--- config.mk ---
export PLATFORM = asap7
export DESIGN_NAME = uart_rx
export DESIGN_NICKNAME = d
export VERILOG_FILES = /design/src/rtl/uart_pkg.sv /design/src/rtl/uart_sync.sv /design/src/rtl/uart_rx.sv
export SDC_FILE = /design/constraint.sdc
export NUM_CORES = 1
export LEC_CHECK = 0
export ABC_CLOCK_PERIOD_IN_PS = 245
export BUFFER_PORTS_ARGS = -buffer_cell BUFx2_ASAP7_75t_R
export CAP_MARGIN = 20
export CORE_UTILIZATION = 40
export CORNER = TC
export DETAILED_ROUTE_END_ITERATION = 12
export MAX_ROUTING_LAYER = M5
export PLACE_DENSITY_LB_ADDON = 0.3
export SYNTH_ARGS = -nofsm -noshare
export SYNTH_HDL_FRONTEND = slang
export SYNTH_SLANG_ARGS = --single-unit
export TNS_END_PERCENT = 50
--- constraint.sdc ---
# times in ps, capacitances in fF
create_clock -name clk_i -period 245 [get_ports clk_i]
set_input_delay 49 -clock clk_i [delete_from_list [all_inputs] [get_ports clk_i]]
set_output_delay 49 -clock clk_i [all_outputs]
set_load 2 [all_outputs]
--- src/rtl/uart_pkg.sv ---
// Shared UART definitions for uart_rx and the future uart_tx.
// Defining UART_RX_PARITY_EN adds the PARITY state to the FSM encoding.
`timescale 1ns/1ps
package uart_pkg;

  localparam int DATA_W = 8;

  typedef enum logic [2:0] {
    IDLE,
    START,
    DATA,
`ifdef UART_RX_PARITY_EN
    PARITY,
`endif
    STOP
  } uart_state_t;

endpackage

--- src/rtl/uart_sync.sv ---
// Two-flop synchronizer for an asynchronous line that idles high.
`timescale 1ns/1ps
module uart_sync (
  input  logic clk_i,
  input  logic rst_ni,
  input  logic d_i,
  output logic q_o
);

  logic r_meta;
  logic r_sync;

  always_ff @(posedge clk_i or negedge rst_ni) begin
    if (!rst_ni) begin
      r_meta <= 1'b1;
      r_sync <= 1'b1;
    end else begin
      r_meta <= d_i;
      r_sync <= r_meta;
    end
  end

  assign q_o = r_sync;

endmodule

--- src/rtl/uart_rx.sv ---
// UART receiver: 8N1 frames with a valid/ready output register and frame-error/overrun pulses.
// Defining UART_RX_PARITY_EN inserts an even-parity bit between bit 7 and the stop bit.
`timescale 1ns/1ps
module uart_rx
  import uart_pkg::*;
#(
  parameter int CLK_FREQ  = 100_000_000,
  parameter int BAUD_RATE = 1_000_000
) (
  input  logic              clk_i,
  input  logic              rst_ni,
  input  logic              rx_i,
  output logic [DATA_W-1:0] data_o,
  output logic              valid_o,
  input  logic              ready_i,
  output logic              frame_err_o,
  output logic              overrun_o
);

  localparam int CPB   = CLK_FREQ / BAUD_RATE;
  localparam int CNT_W = $clog2(CPB);
  localparam int IDX_W = $clog2(DATA_W);
  localparam logic [CNT_W-1:0] CNT_HALF = CNT_W'(CPB / 2 - 1);
  localparam logic [CNT_W-1:0] CNT_LAST = CNT_W'(CPB - 1);
  localparam logic [IDX_W-1:0] IDX_LAST = IDX_W'(DATA_W - 1);

  if (CPB < 4) begin : g_cpb_check
    $error("uart_rx: CLK_FREQ/BAUD_RATE must be at least 4");
  end

  logic              w_rx;
  logic              w_tick;
  logic              w_frame_ok;
  uart_state_t       r_state;
  logic [CNT_W-1:0]  r_cnt;
  logic [IDX_W-1:0]  r_idx;
  logic [DATA_W-1:0] r_shift;

  uart_sync u_sync (
    .clk_i  (clk_i),
    .rst_ni (rst_ni),
    .d_i    (rx_i),
    .q_o    (w_rx)
  );

  assign w_tick = (r_cnt == CNT_LAST);

`ifdef UART_RX_PARITY_EN
  logic r_par_err;
  assign w_frame_ok = w_rx && !r_par_err;
`else
  assign w_frame_ok = w_rx;
`endif

  // Data bits arrive LSB first, so shift in from the top.
  always_ff @(posedge clk_i) begin
    if (r_state == DATA && w_tick) begin
      r_shift <= {w_rx, r_shift[DATA_W-1:1]};
    end
  end

  always_ff @(posedge clk_i or negedge rst_ni) begin
    if (!rst_ni) begin
      r_state     <= IDLE;
      r_cnt       <= '0;
      r_idx       <= '0;
      data_o      <= '0;
      valid_o     <= 1'b0;
      frame_err_o <= 1'b0;
      overrun_o   <= 1'b0;
`ifdef UART_RX_PARITY_EN
      r_par_err   <= 1'b0;
`endif
    end else begin
      frame_err_o <= 1'b0;
      overrun_o   <= 1'b0;
      if (valid_o && ready_i) begin
        valid_o <= 1'b0;
      end
      case (r_state)
        IDLE: begin
          r_cnt <= '0;
          r_idx <= '0;
          if (!w_rx) begin
            r_state <= START;
          end
        end
        START: begin
          if (r_cnt == CNT_HALF) begin
            r_cnt   <= '0;
            r_state <= w_rx ? IDLE : DATA;
          end else begin
            r_cnt <= r_cnt + 1'b1;
          end
        end
        DATA: begin
          if (w_tick) begin
            r_cnt <= '0;
            r_idx <= r_idx + 1'b1;
            if (r_idx == IDX_LAST) begin
`ifdef UART_RX_PARITY_EN
              r_state <= PARITY;
`else
              r_state <= STOP;
`endif
            end
          end else begin
            r_cnt <= r_cnt + 1'b1;
          end
        end
`ifdef UART_RX_PARITY_EN
        PARITY: begin
          if (w_tick) begin
            r_cnt     <= '0;
            r_par_err <= (w_rx != ^r_shift);
            r_state   <= STOP;
          end else begin
            r_cnt <= r_cnt + 1'b1;
          end
        end
`endif
        STOP: begin
          // Returning to IDLE on the sample leaves half a stop bit to catch the next start edge.
          if (w_tick) begin
            r_cnt   <= '0;
            r_state <= IDLE;
            if (!w_frame_ok) begin
              frame_err_o <= 1'b1;
            end else if (valid_o && !ready_i) begin
              overrun_o <= 1'b1;
            end else begin
              data_o  <= r_shift;
              valid_o <= 1'b1;
            end
          end else begin
            r_cnt <= r_cnt + 1'b1;
          end
        end
        default: r_state <= IDLE;
      endcase
    end
  end

endmodule
Word-level counts from Yosys, hierarchy flattened:

Cells that the tools add are included.

* memories: 0
* word-level logic and storage cells: 59
* register bits after elaboration: 34
* memory bits (read-only): 0
* RAM bits: 0
* latch bits: 0

* add/subtract/negate cells: 2
* reductions and logical operators: 11
* shift operators: 0
* $lt $le $gt $ge: 0
* div/mod/pow operators: 0
* bitwise logic cells: 1
* equality and inequality tests: 11
* muxes and demuxes: 24
* multiply operators: 0

Operators with widths (number)
* 7-bit one-hot mux with 3 select lines: 1
* 3-bit 2-to-1 mux: 6
* 7-bit 2-to-1 mux: 2
* 1-bit 2-to-1 mux: 12
* 3-bit one-hot mux with 4 select lines: 1
* 2-bit inequality test (second input constant): 4
* 7-bit by 1-bit adder with 7-bit output (second input constant): 1
* 7-bit by 6-bit == test with 1-bit output (second input constant): 1
* 7-bit == test (second input constant): 1
* 3-bit by 2-bit == test with 1-bit output (second input constant): 2
* 3-bit one-hot mux with 2 select lines: 1
* 5-bit AND reduction: 1
* 4-bit AND reduction: 1
* 3-bit by 1-bit adder with 3-bit output (second input constant): 1
* 3-bit by 1-bit == test with 1-bit output (second input constant): 1
* 3-bit == test (second input constant): 1
* 1-bit logical AND: 3
* 3-bit logical NOT: 1
* 3-bit nonzero test: 1
* 2-bit 2-to-1 mux: 1
* 2-bit by 1-bit inequality test with 1-bit output (second input constant): 1
* 2-bit AND reduction: 1
* 2-bit nonzero test: 1
* 2-bit OR reduction: 1
* other kinds (2): 2

Depth between registers and ports, before layout:

Gate-level depths: netlist of run 1.

* depth in word-level cells: 6
* mapped depth: 6
* mapped depth without buffers: 4

Cells and area by module:

Synthesis of run 1 repeated with hierarchy kept, for this count alone.

* cell total of the unflattened synthesis: 152
* area total of the unflattened synthesis: 22.614 sq um

By module, submodules not included
* uart_rx: times used 1, cells each 147, area an instance 21.666 sq um
* uart_sync: times used 1, cells each 5, area an instance 0.948 sq um

Worst setup path before layout of run 1:

No wires, ideal clock.

* path kind: register to register
* from: register r_cnt[1]
* to: register data_o[0]
* stages on the path, launching flop included: 6
* slack: -11.0 ps
* data required time: 216.5 ps
* period minus slack after synthesis: 256.0 ps
* setup time: 28.5 ps
* arrival: 227.4 ps
* cells stage by stage: DFFASRHQNx1 OR2x2 OR5x1 BUFx6f OA21x2 AOI21x1

* longest elaborated chain between the ends: 2

RTL lines
* from (decl): line uart_rx.sv:35 `logic [CNT_W-1:0] r_cnt;`
* from (signal assigned): line uart_rx.sv:93 `r_cnt <= r_cnt + 1'b1;`
* from (signal assigned): line uart_rx.sv:108 `r_cnt <= r_cnt + 1'b1;`
* from (signal assigned): line uart_rx.sv:136 `r_cnt <= r_cnt + 1'b1;`
* 7-bit == test: line uart_rx.sv:46 `assign w_tick = (r_cnt == CNT_LAST);`
* 4-bit AND reduction (no line)
* to (signal assigned): line uart_rx.sv:132 `data_o <= r_shift;`
* to (decl): line uart_rx.sv:13 `output logic [DATA_W-1:0] data_o,`

Every way passes these cells.
A chain may end at the register's enable or synchronous reset.

Worst setup path after layout of run 1:

* from: register r_cnt[0]
* to: register data_o[7]

The elaborated chain is that of the path after synthesis.

==> impl_metrics.toml, run 1 <==
[status]
status = "complete, no violations"

[layout]
fill_cells = 308
antenna-diode-count = 0
syn_to_final_growth_pct = 27.33
drive_above_1_share_pct = 31.43
nets = 213
layout_common_cells = "25 x DFFASRHQNx1, 25 x TIEHIx1, 21 x INVx1, 21 x BUFx2, 19 x AOI21x1"
fin_area_um2 = 28.53

[detailed_routing]
antenna_left = 0
routed_wl_um = 377
drt_iter0_drc = 45
drc_errors = 0
drtPass1Iterations = 2
routed_via_density = 5.663
drt-wirelength-per-cell_um = 1.428
num_vias = 1495

[sta]
max_clock_freq_mhz = 4113
max_slew_margin_pct = 74.42
hold_viol = 0
tns_ps = 0
tightestPinTransition_ps = 81.84
period_needed_ps = 243.2
maxSlewViolCount = 0
setup_viol = 0
period_share_pct = 99.25
rsz0062_at_grt = "true"
fin_skew_ps = 6.006

[synthesis]
synth_seq_area_share_pct = 52.70
syn_area_um2 = 22.41
yosysWarnings = 1
yosysUniqueCellTypes = 25
avgSynthCellArea_um2 = 0.1504
postSynthCellCount = 149
ys_ff_latch = 33

[placement]
dpl-instance-area_um2 = 27.03
io_buffers = 14
dp_hpwl_um = 290.8
routabilityCongestion = 0.5446

[die]
placementRows = 27
initial_utilization_pct = 41.25
core_um2 = 54.33
ios = 15
fp.dieH_um = 9.484
die_x_um = 9.484
dieArea_um2 = 89.95

[power_and_ir_drop]
vdd_drop_max_uv = 2047
p_leak_nw = 25.23
power.density_nw_per_um2 = 8955

[worst_setup_path]
startpoint_type = "register"
critPathMaxStageDelay_ps = 72
worst_path_max_delay_cell = "DFFASRHQNx1"
crit_type = "reg2reg"
worstPathCellList = "OR2x2 -> OR5x1 -> BUFx6f -> OA21x2 -> AOI21x1"
crit_family = "simple AND/OR/NAND/NOR gates"
setup.worst_path.end_class = "register"
cp_max_fo = 9
critPathRequiredTime_ps = 278
arrival_ps = 276
path_buf_inv = 1

[grt]
grt_pass1_wl_um = 638
track_usage_pct = 7.298
grt_max_degree = 14
grt_overflow_total = 0
grt_pass1_vias = 1435

[flow_run]
maxCapViolations = 0

[clocking]
cts.path.max_buffers = 2
clock_sinks = 33
worstSkewPairLatency_ps = 53
htree_levels = 2
cts_buffers = 5
root_buffer = "BUFx2"
clkTransAtPathRegs_ps = 34
cts_tree = "done"

[min_path]
hold_class = "in2reg"
registers in the layout (all words and copies together), names as in the netlist:
signal and cells:
data_o 8, frame_err_o 1, overrun_o 1, r_cnt 7, r_idx 3, r_shift 8
r_state 2, u_sync.q_o 1, u_sync.r_meta 1, valid_o 1
power by group:
part | leakage (nW) | internal, W | switching, W
registers | 6.03 | 0.000122 | 0.000000206
clock network | 1.26 | 0.0000655 | 0.0000597
logic | 17.9 | 0.00000176 | 0.00000616
per-layer routing:
metal,up-vias,routed length (um),GRT usage (%)
M2,831,148,12.08
M6,0,0,-
M1,594,-,-
M4,12,26,2.205
M5,0,11,1.919
M7,-,0,-
M3,58,192,11.20
stage by stage:
stage	utilization, %	hold WS [ps]	total power (W)	cells	setup WS [ps]
6_report	52.52	7.693	0.0002555	264	1.840
5_1_grt	52.52	2.100	0.0002636	264	-4.443
4_1_cts	51.99	5.388	0.0002575	262	1.169
3_5_place_dp	49.76	47.78	0.0001345	251	4.043
3_3_place_gp	49.76	47.13	0.0001344	251	10.62
2_1_floorplan	-	22.33	0.0001304	173	-5.719
path summary, 6_finish.rpt:
check                      cells past startpoint  slack [ps]            end           from
min in group asynchronous                      2           8       r_idx[2]         rst_ni
max                                            5           2      data_o[7]       r_cnt[0]
min reg2reg                                    1          43     u_sync.q_o  u_sync.r_meta
max reg2reg                                    5           2      data_o[7]       r_cnt[0]
min                                            2           8  u_sync.r_meta           rx_i
max in group asynchronous                      3         170     r_state[1]         rst_ni
cell families (layout without fill, tap and decap cells):
| kind of cell | after synthesis | count (layout) | synth area share [%] |
|---|---|---|---|
| other | 1 | 25 | 0.1952 |
| flip-flops | 33 | 33 | 52.70 |
| AO/OA/AOI/OAI | 35 | 35 | 17.70 |
| AND/OR/NAND/NOR | 51 | 51 | 21.47 |
| buffers and inverters | 27 | 64 | 6.506 |
| XOR/XNOR | 2 | 2 | 1.431 |
cells in the mapped netlist:
| library cell | instances | area, um^2 |
|---|---|---|
| AND2x2 | 5 | 0.4374 |
| AND3x1 | 14 | 1.225 |
| AND4x1 | 4 | 0.4082 |
| AND5x2 | 1 | 0.2916 |
| AO21x1 | 2 | 0.1750 |
| AO22x1 | 1 | 0.1312 |
| AO32x1 | 2 | 0.2333 |
| AOI211x1 | 1 | 0.1750 |
| AOI21x1 | 19 | 2.216 |
| BUFx2 | 3 | 0.2187 |
| BUFx3 | 2 | 0.1750 |
| BUFx6f | 1 | 0.1458 |
| DFFASRHQNx1 | 25 | 9.477 |
| DFFHQNx1 | 8 | 2.333 |
| INVx1 | 21 | 0.9185 |
| NAND2x1 | 8 | 0.6998 |
| NOR2x1 | 7 | 0.6124 |
| OA211x2 | 1 | 0.1166 |
| OA21x2 | 9 | 0.9185 |
| OR2x2 | 4 | 0.3499 |
| OR3x1 | 4 | 0.3499 |
| OR4x1 | 2 | 0.2041 |
| OR5x1 | 2 | 0.2333 |
| TIEHIx1 | 1 | 0.04374 |
| XNOR2x2 | 2 | 0.3208 |
final cells by class:
type,count,area (um^2),area share (%)
inverter,21,0.9185,3.219
tap,54,1.575,5.519
timing repair buffer,35,3.003,10.53
tie,25,1.094,3.832
sequential,33,11.81,41.39
clock buffer,6,0.8019,2.810
multi-input combinational,88,9.156,32.09
clock inverter,2,0.1750,0.6132
what timing repair did:
| action | CTS | global route |
|---|---|---|
| pin swaps | 0 | 3 |
| setup buffers | 1 | 2 |
| hold buffers | 2 | 0 |
| setup endpoints to repair | 1 | 10 |
| resized for setup | 0 | 2 |
| hold endpoints to repair | 11 | 0 |
Power figures use the tool's default switching activity.
==> inputs of run 2 (changes only) <==
ABC_CLOCK_PERIOD_IN_PS = 230   (was 245)
clock period = 230 ps   (was 245 ps; I/O delays follow)
==> run 2 against run 1 <==
  * The flow now finishes with violations (negative setup slack)
  * Worst hold slack worse by 2.1 ps
  * Die area unchanged
  * Worst setup slack got worse by 9.7 ps
  * Via count increased by 3.7%
  * Non-clock buffer count increased by 7
  * Combinational power increased by 11%
  * Critical path depth did not move
  * Cell count is 2.7% higher
  * Utilization grew 1.3 points
  * Critical path type unchanged
  * Critical endpoint is now r_idx[2]
  * Largest power group unchanged
==> impl_metrics.toml, run 2 (synthesis results as in run 1) <==
[sta]
max_clock_freq_mhz = 4204
period_share_pct = 103.4
fin_skew_ps = 6.284
period_needed_ps = 237.8
rsz0062_at_grt = "true"
hold_viol = 0
whs_ps = 5.612
maxSlewViolCount = 0
setup_viol = 14
setup_ws_ps = -7.847
tightestPinTransition_ps = 84.33
max_slew_margin_pct = 73.65

[worst_setup_path]
crit_family = "simple AND/OR/NAND/NOR gates"
cp_num_cells = 5
critPathRequiredTime_ps = 278
path_buf_inv = 1
cp_max_fo = 7
critPathMaxStageDelay_ps = 76
worstPathCellList = "AND2x2 -> AND5x2 -> BUFx6f -> AOI211x1 -> OR3x1"
worst_path_max_delay_cell = "DFFASRHQNx1"
startpoint_type = "register"
setup.worst_path.end_class = "register"
arrival_ps = 286
ff2ff_path_depth = 5
crit_type = "reg2reg"

[status]
violations = "negative setup slack"
status = "finished with violations"

[clocking]
cts_buffers = 5
htree_levels = 2
cts_tree = "done"
clkTransAtPathRegs_ps = 39
worstSkewPairLatency_ps = 54
cts.path.max_buffers = 2
root_buffer = "BUFx2"
clock_sinks = 33

[detailed_routing]
wl_m3_um = 205
wl_m2_um = 158
num_vias = 1551
routed_wl_um = 395
drt_iter0_drc = 19
drc_errors = 0
drt-wirelength-per-cell_um = 1.458
drtPass1Iterations = 2
routed_via_density = 5.723
antenna_left = 0
wl_m4_um = 21

[die]
initial_utilization_pct = 41.25
die_x_um = 9.484
dieArea_um2 = 89.95
placementRows = 27
fp.dieH_um = 9.484
ios = 15
core_um2 = 54.33

[power_and_ir_drop]
power.density_nw_per_um2 = 9402
p_leak_nw = 26.85
vdd_drop_max_uv = 3480

[min_path]
hold_class = "in2async"

[grt]
grt_pass1_vias = 1516
track_usage_pct = 7.498
grt_pass1_wl_um = 662
grt_overflow_total = 0
grt_max_degree = 15

[flow_run]
maxCapViolations = 0

[placement]
routabilityCongestion = 0.5464
dp_hpwl_um = 296.6
io_buffers = 14
placed_cells = 255

[layout]
syn_to_final_growth_pct = 30.58
nets = 220
layout_common_cells = "25 x DFFASRHQNx1, 25 x TIEHIx1, 22 x BUFx2, 21 x INVx1, 21 x BUFx3"
antenna-diode-count = 0
fill_cells = 283
drive_above_1_share_pct = 34.56
finalNonFillerCells = 271
largest_registers = "data_o: 8 flops, r_shift: 8 flops, r_cnt: 7 flops"
run 2: power breakdown:
| group | internal (W) | leakage, nW | switching (W) |
|---|---|---|---|
| clock | 0.0000697 | 1.26 | 0.0000663 |
| combinational | 0.00000209 | 19.6 | 0.00000669 |
| sequential | 0.000130 | 6.03 | 0.000000237 |
| total | 0.000202 | 26.8 | 0.0000732 |
run 2: path summary, 6_finish.rpt:
check / end / slack (ps) / startpoint
min in group clk_i: valid_o / 10 / ready_i
min: r_idx[0] / 6 / rst_ni
max reg2reg: r_idx[2] / -8 / r_cnt[2]
min reg2reg: u_sync.q_o / 46 / u_sync.r_meta
max: r_idx[2] / -8 / r_cnt[2]
max in group asynchronous: r_idx[2] / 155 / rst_ni
run 2: repair_timing:
action,4_1_cts,5_1_grt
pin swaps,5,4
setup endpoints to repair,20,23
setup buffers,2,3
endpoints found under the hold margin,12,1
hold buffers,2,1
gates resized for setup,4,1
run 2: per-stage QoR:
step | cell area (um^2) | worst slack [ps] | total power [W] | setup TNS [ps] | utilization [%]
5_1_grt | 29.26 | -14.49 | 0.0002825 | -140.0 | 53.86
3_5_place_dp | 27.44 | -9.089 | 0.0001434 | -50.54 | 50.51
2_1_floorplan | 23.46 | -20.72 | 0.0001389 | -203.3 | -
6_report | 29.26 | -7.847 | 0.0002751 | -65.21 | 53.86
4_1_cts | 28.90 | -8.490 | 0.0002758 | -66.53 | 53.19
3_3_place_gp | 27.44 | -3.914 | 0.0001433 | -8.693 | 50.51
run 2: area by class of cell:
type                            instances  area (um^2)  area share [%]
Clock inverter                          2       0.1750          0.5979
Tap cell                               54        1.575           5.381
Clock buffer                            6       0.8019           2.740
Multi-Input combinational cell         88        9.229           31.54
Inverter                               21       0.9185           3.139
Sequential cell                        33        11.81           40.36
Timing Repair Buffer                   42        3.660           12.51
Tie cell                               25        1.094           3.737
run 2: layer usage:
layer  part of all wire (%)  track usage, %
M2                       40           12.45
M3                       52           11.84
M4                      5.3           1.929
M5                      2.5           1.823
M6                        0               -
M7                        0               -
==> inputs of run 3 (changes only) <==
CORE_MARGIN = 1   (was unset)
MAX_ROUTING_LAYER = unset   (was M5)
SETUP_SLACK_MARGIN = 15.0   (was unset)
==> run 3 against run 2 <==
  * The run still ends with negative setup slack unresolved
  * Via count down 2.3%
  * Sequential power about the same
  * Combinational power down 3.9%
  * Worst hold slack better by 1.4 ps
  * Critical path type unchanged
  * Utilization down 1.2 points
  * Fmax up 0.54%
  * Clock skew down 1.5 ps
  * Final area down 2.3%
  * Register-to-register slack about the same
==> impl_metrics.toml, run 3 (synthesis results as in run 1) <==
[worst_setup_path]
arrival_ps = 287
critPathRequiredTime_ps = 280
crit_type = "reg2reg"
worst_path_max_delay_cell = "DFFASRHQNx1"
cp_max_fo = 7
timing.reg2reg.setup_slack_ps = -7
worstPathCellList = "AND2x2 -> AND5x2 -> BUFx6f -> AOI211x1 -> OR3x1"
setup.worst_path.end_class = "register"
critPathMaxStageDelay_ps = 75
startpoint_type = "register"

[grt]
grt_pass1_wl_um = 632
grt_pass1_vias = 1396
track_usage_pct = 5.560
grt_overflow_total = 0
grt_max_degree = 15

[flow_run]
maxCapViolations = 0

[sta]
tightestPinTransition_ps = 82.45
period_share_pct = 102.9
maxSlewViolCount = 0
max_slew_margin_pct = 74.24
rsz0062_at_grt = "true"
fin_skew_ps = 4.826
period_needed_ps = 236.6
setup_ws_ps = -6.580
hold_viol = 0
tns_ps = -40.40
setup_viol = 12
max_clock_freq_mhz = 4227

[die]
fp.dieH_um = 9.484
core_um2 = 54.33
dieArea_um2 = 89.95
placementRows = 27
initial_utilization_pct = 41.25
ios = 15
die_x_um = 9.484

[detailed_routing]
wl_m3_um = 182
drc_errors = 0
antenna_left = 0
drt-wirelength-per-cell_um = 1.421
wl_m4_um = 33
wl_m2_um = 151
routed_wl_um = 378
routed_via_density = 5.695
drtPass1Iterations = 2
num_vias = 1515
drt_iter0_drc = 22

[clocking]
htree_levels = 2
clock_sinks = 33
cts_buffers = 5
cts.path.max_buffers = 2
clkTransAtPathRegs_ps = 31
worstSkewPairLatency_ps = 51
cts_tree = "done"
root_buffer = "BUFx2"

[layout]
finalCoreUtilization_pct = 52.63
drive_above_1_share_pct = 33.02
syn_to_final_growth_pct = 27.59
multi_input_area_um2 = 9.229
finalNonFillerCells = 266
nets = 216
seq_area_um2 = 11.81
fin_area_um2 = 28.59
antenna-diode-count = 0
largest_registers = "data_o: 8 flops, r_shift: 8 flops, r_cnt: 7 flops"
layout_common_cells = "25 x DFFASRHQNx1, 25 x TIEHIx1, 21 x INVx1, 21 x BUFx2, 19 x AOI21x1"
fill_cells = 300

[status]
violations = "negative setup slack"
status = "finished with violations"

[power_and_ir_drop]
p_leak_nw = 25.62
power.density_nw_per_um2 = 8279
vdd_drop_max_uv = 2195

[placement]
dp_slack_ps = -9.091
dp_hpwl_um = 287.7
routabilityCongestion = 0.5212
dpl-instance-area_um2 = 27.24
placed_cells = 254
io_buffers = 14

[min_path]
hold_class = "in2async"
## run 3: cell count changes in the layout (fill, tap and decap cells not counted)
cell	previous run	this run
BUFx24	1	0
BUFx10	0	1
BUFx2	22	21
INVx5	1	0
BUFx3	21	18
## run 3: per-stage QoR
stage          hold WS (ps)   power, W
3_5_place_dp          47.35  0.0001433
5_1_grt               5.798  0.0002435
6_report              6.965  0.0002367
4_1_cts               6.029  0.0002384
3_3_place_gp          47.27  0.0001432
2_1_floorplan         19.33  0.0001389
## run 3: worst max-delay path, delay by kind of cell, from the launching register on
family,cells,cell delay (ps)
AOI/OAI and AO/OA,1,16
buffers and inverters,1,27
and+or+nand+nor,3,116
DFF,1,75
## run 3: cell type report
class	count	area share, %
clock buffer	6	1.989
timing repair buffer	38	11.63
tap	54	5.507
clock inverter	1	0.2550
sequential	33	41.31
tie	25	3.825
multi-input combinational	88	32.28
inverter	21	3.213
## run 3: path summary, 6_finish.rpt
kind,from,to,cells past startpoint
max,r_cnt[2],r_idx[2],5
min,rst_ni,r_state[1],2
max reg2reg,r_cnt[2],r_idx[2],5
min reg2reg,u_sync.r_meta,u_sync.q_o,1
max in group asynchronous,rst_ni,r_state[0],3
min in group clk_i,rx_i,u_sync.r_meta,2
## run 3: repair_timing
action / 4_1_cts / 5_1_grt
resized for setup: 7 / 1
endpoints found under the setup margin: 29 / 29
hold endpoints to repair: 11 / 0
setup buffers: 2 / 1
hold buffers: 2 / 0
pin swaps: 13 / 3
## run 3: report_power, final
group          switching, W   total (W)  internal, W
logic            0.00000657  0.00000847   0.00000188
clock network     0.0000555   0.0000977    0.0000421
registers       0.000000219    0.000131     0.000130
total             0.0000623    0.000237     0.000174
## run 3: layer usage
layer	vias up	track usage (%)	part of all wire (%)
M1	599	-	-
M2	837	12.71	40
M3	67	10.13	48
M4	12	2.618	8.7
M5	0	1.919	2.6
M6	0	0	0
M7	-	0	0
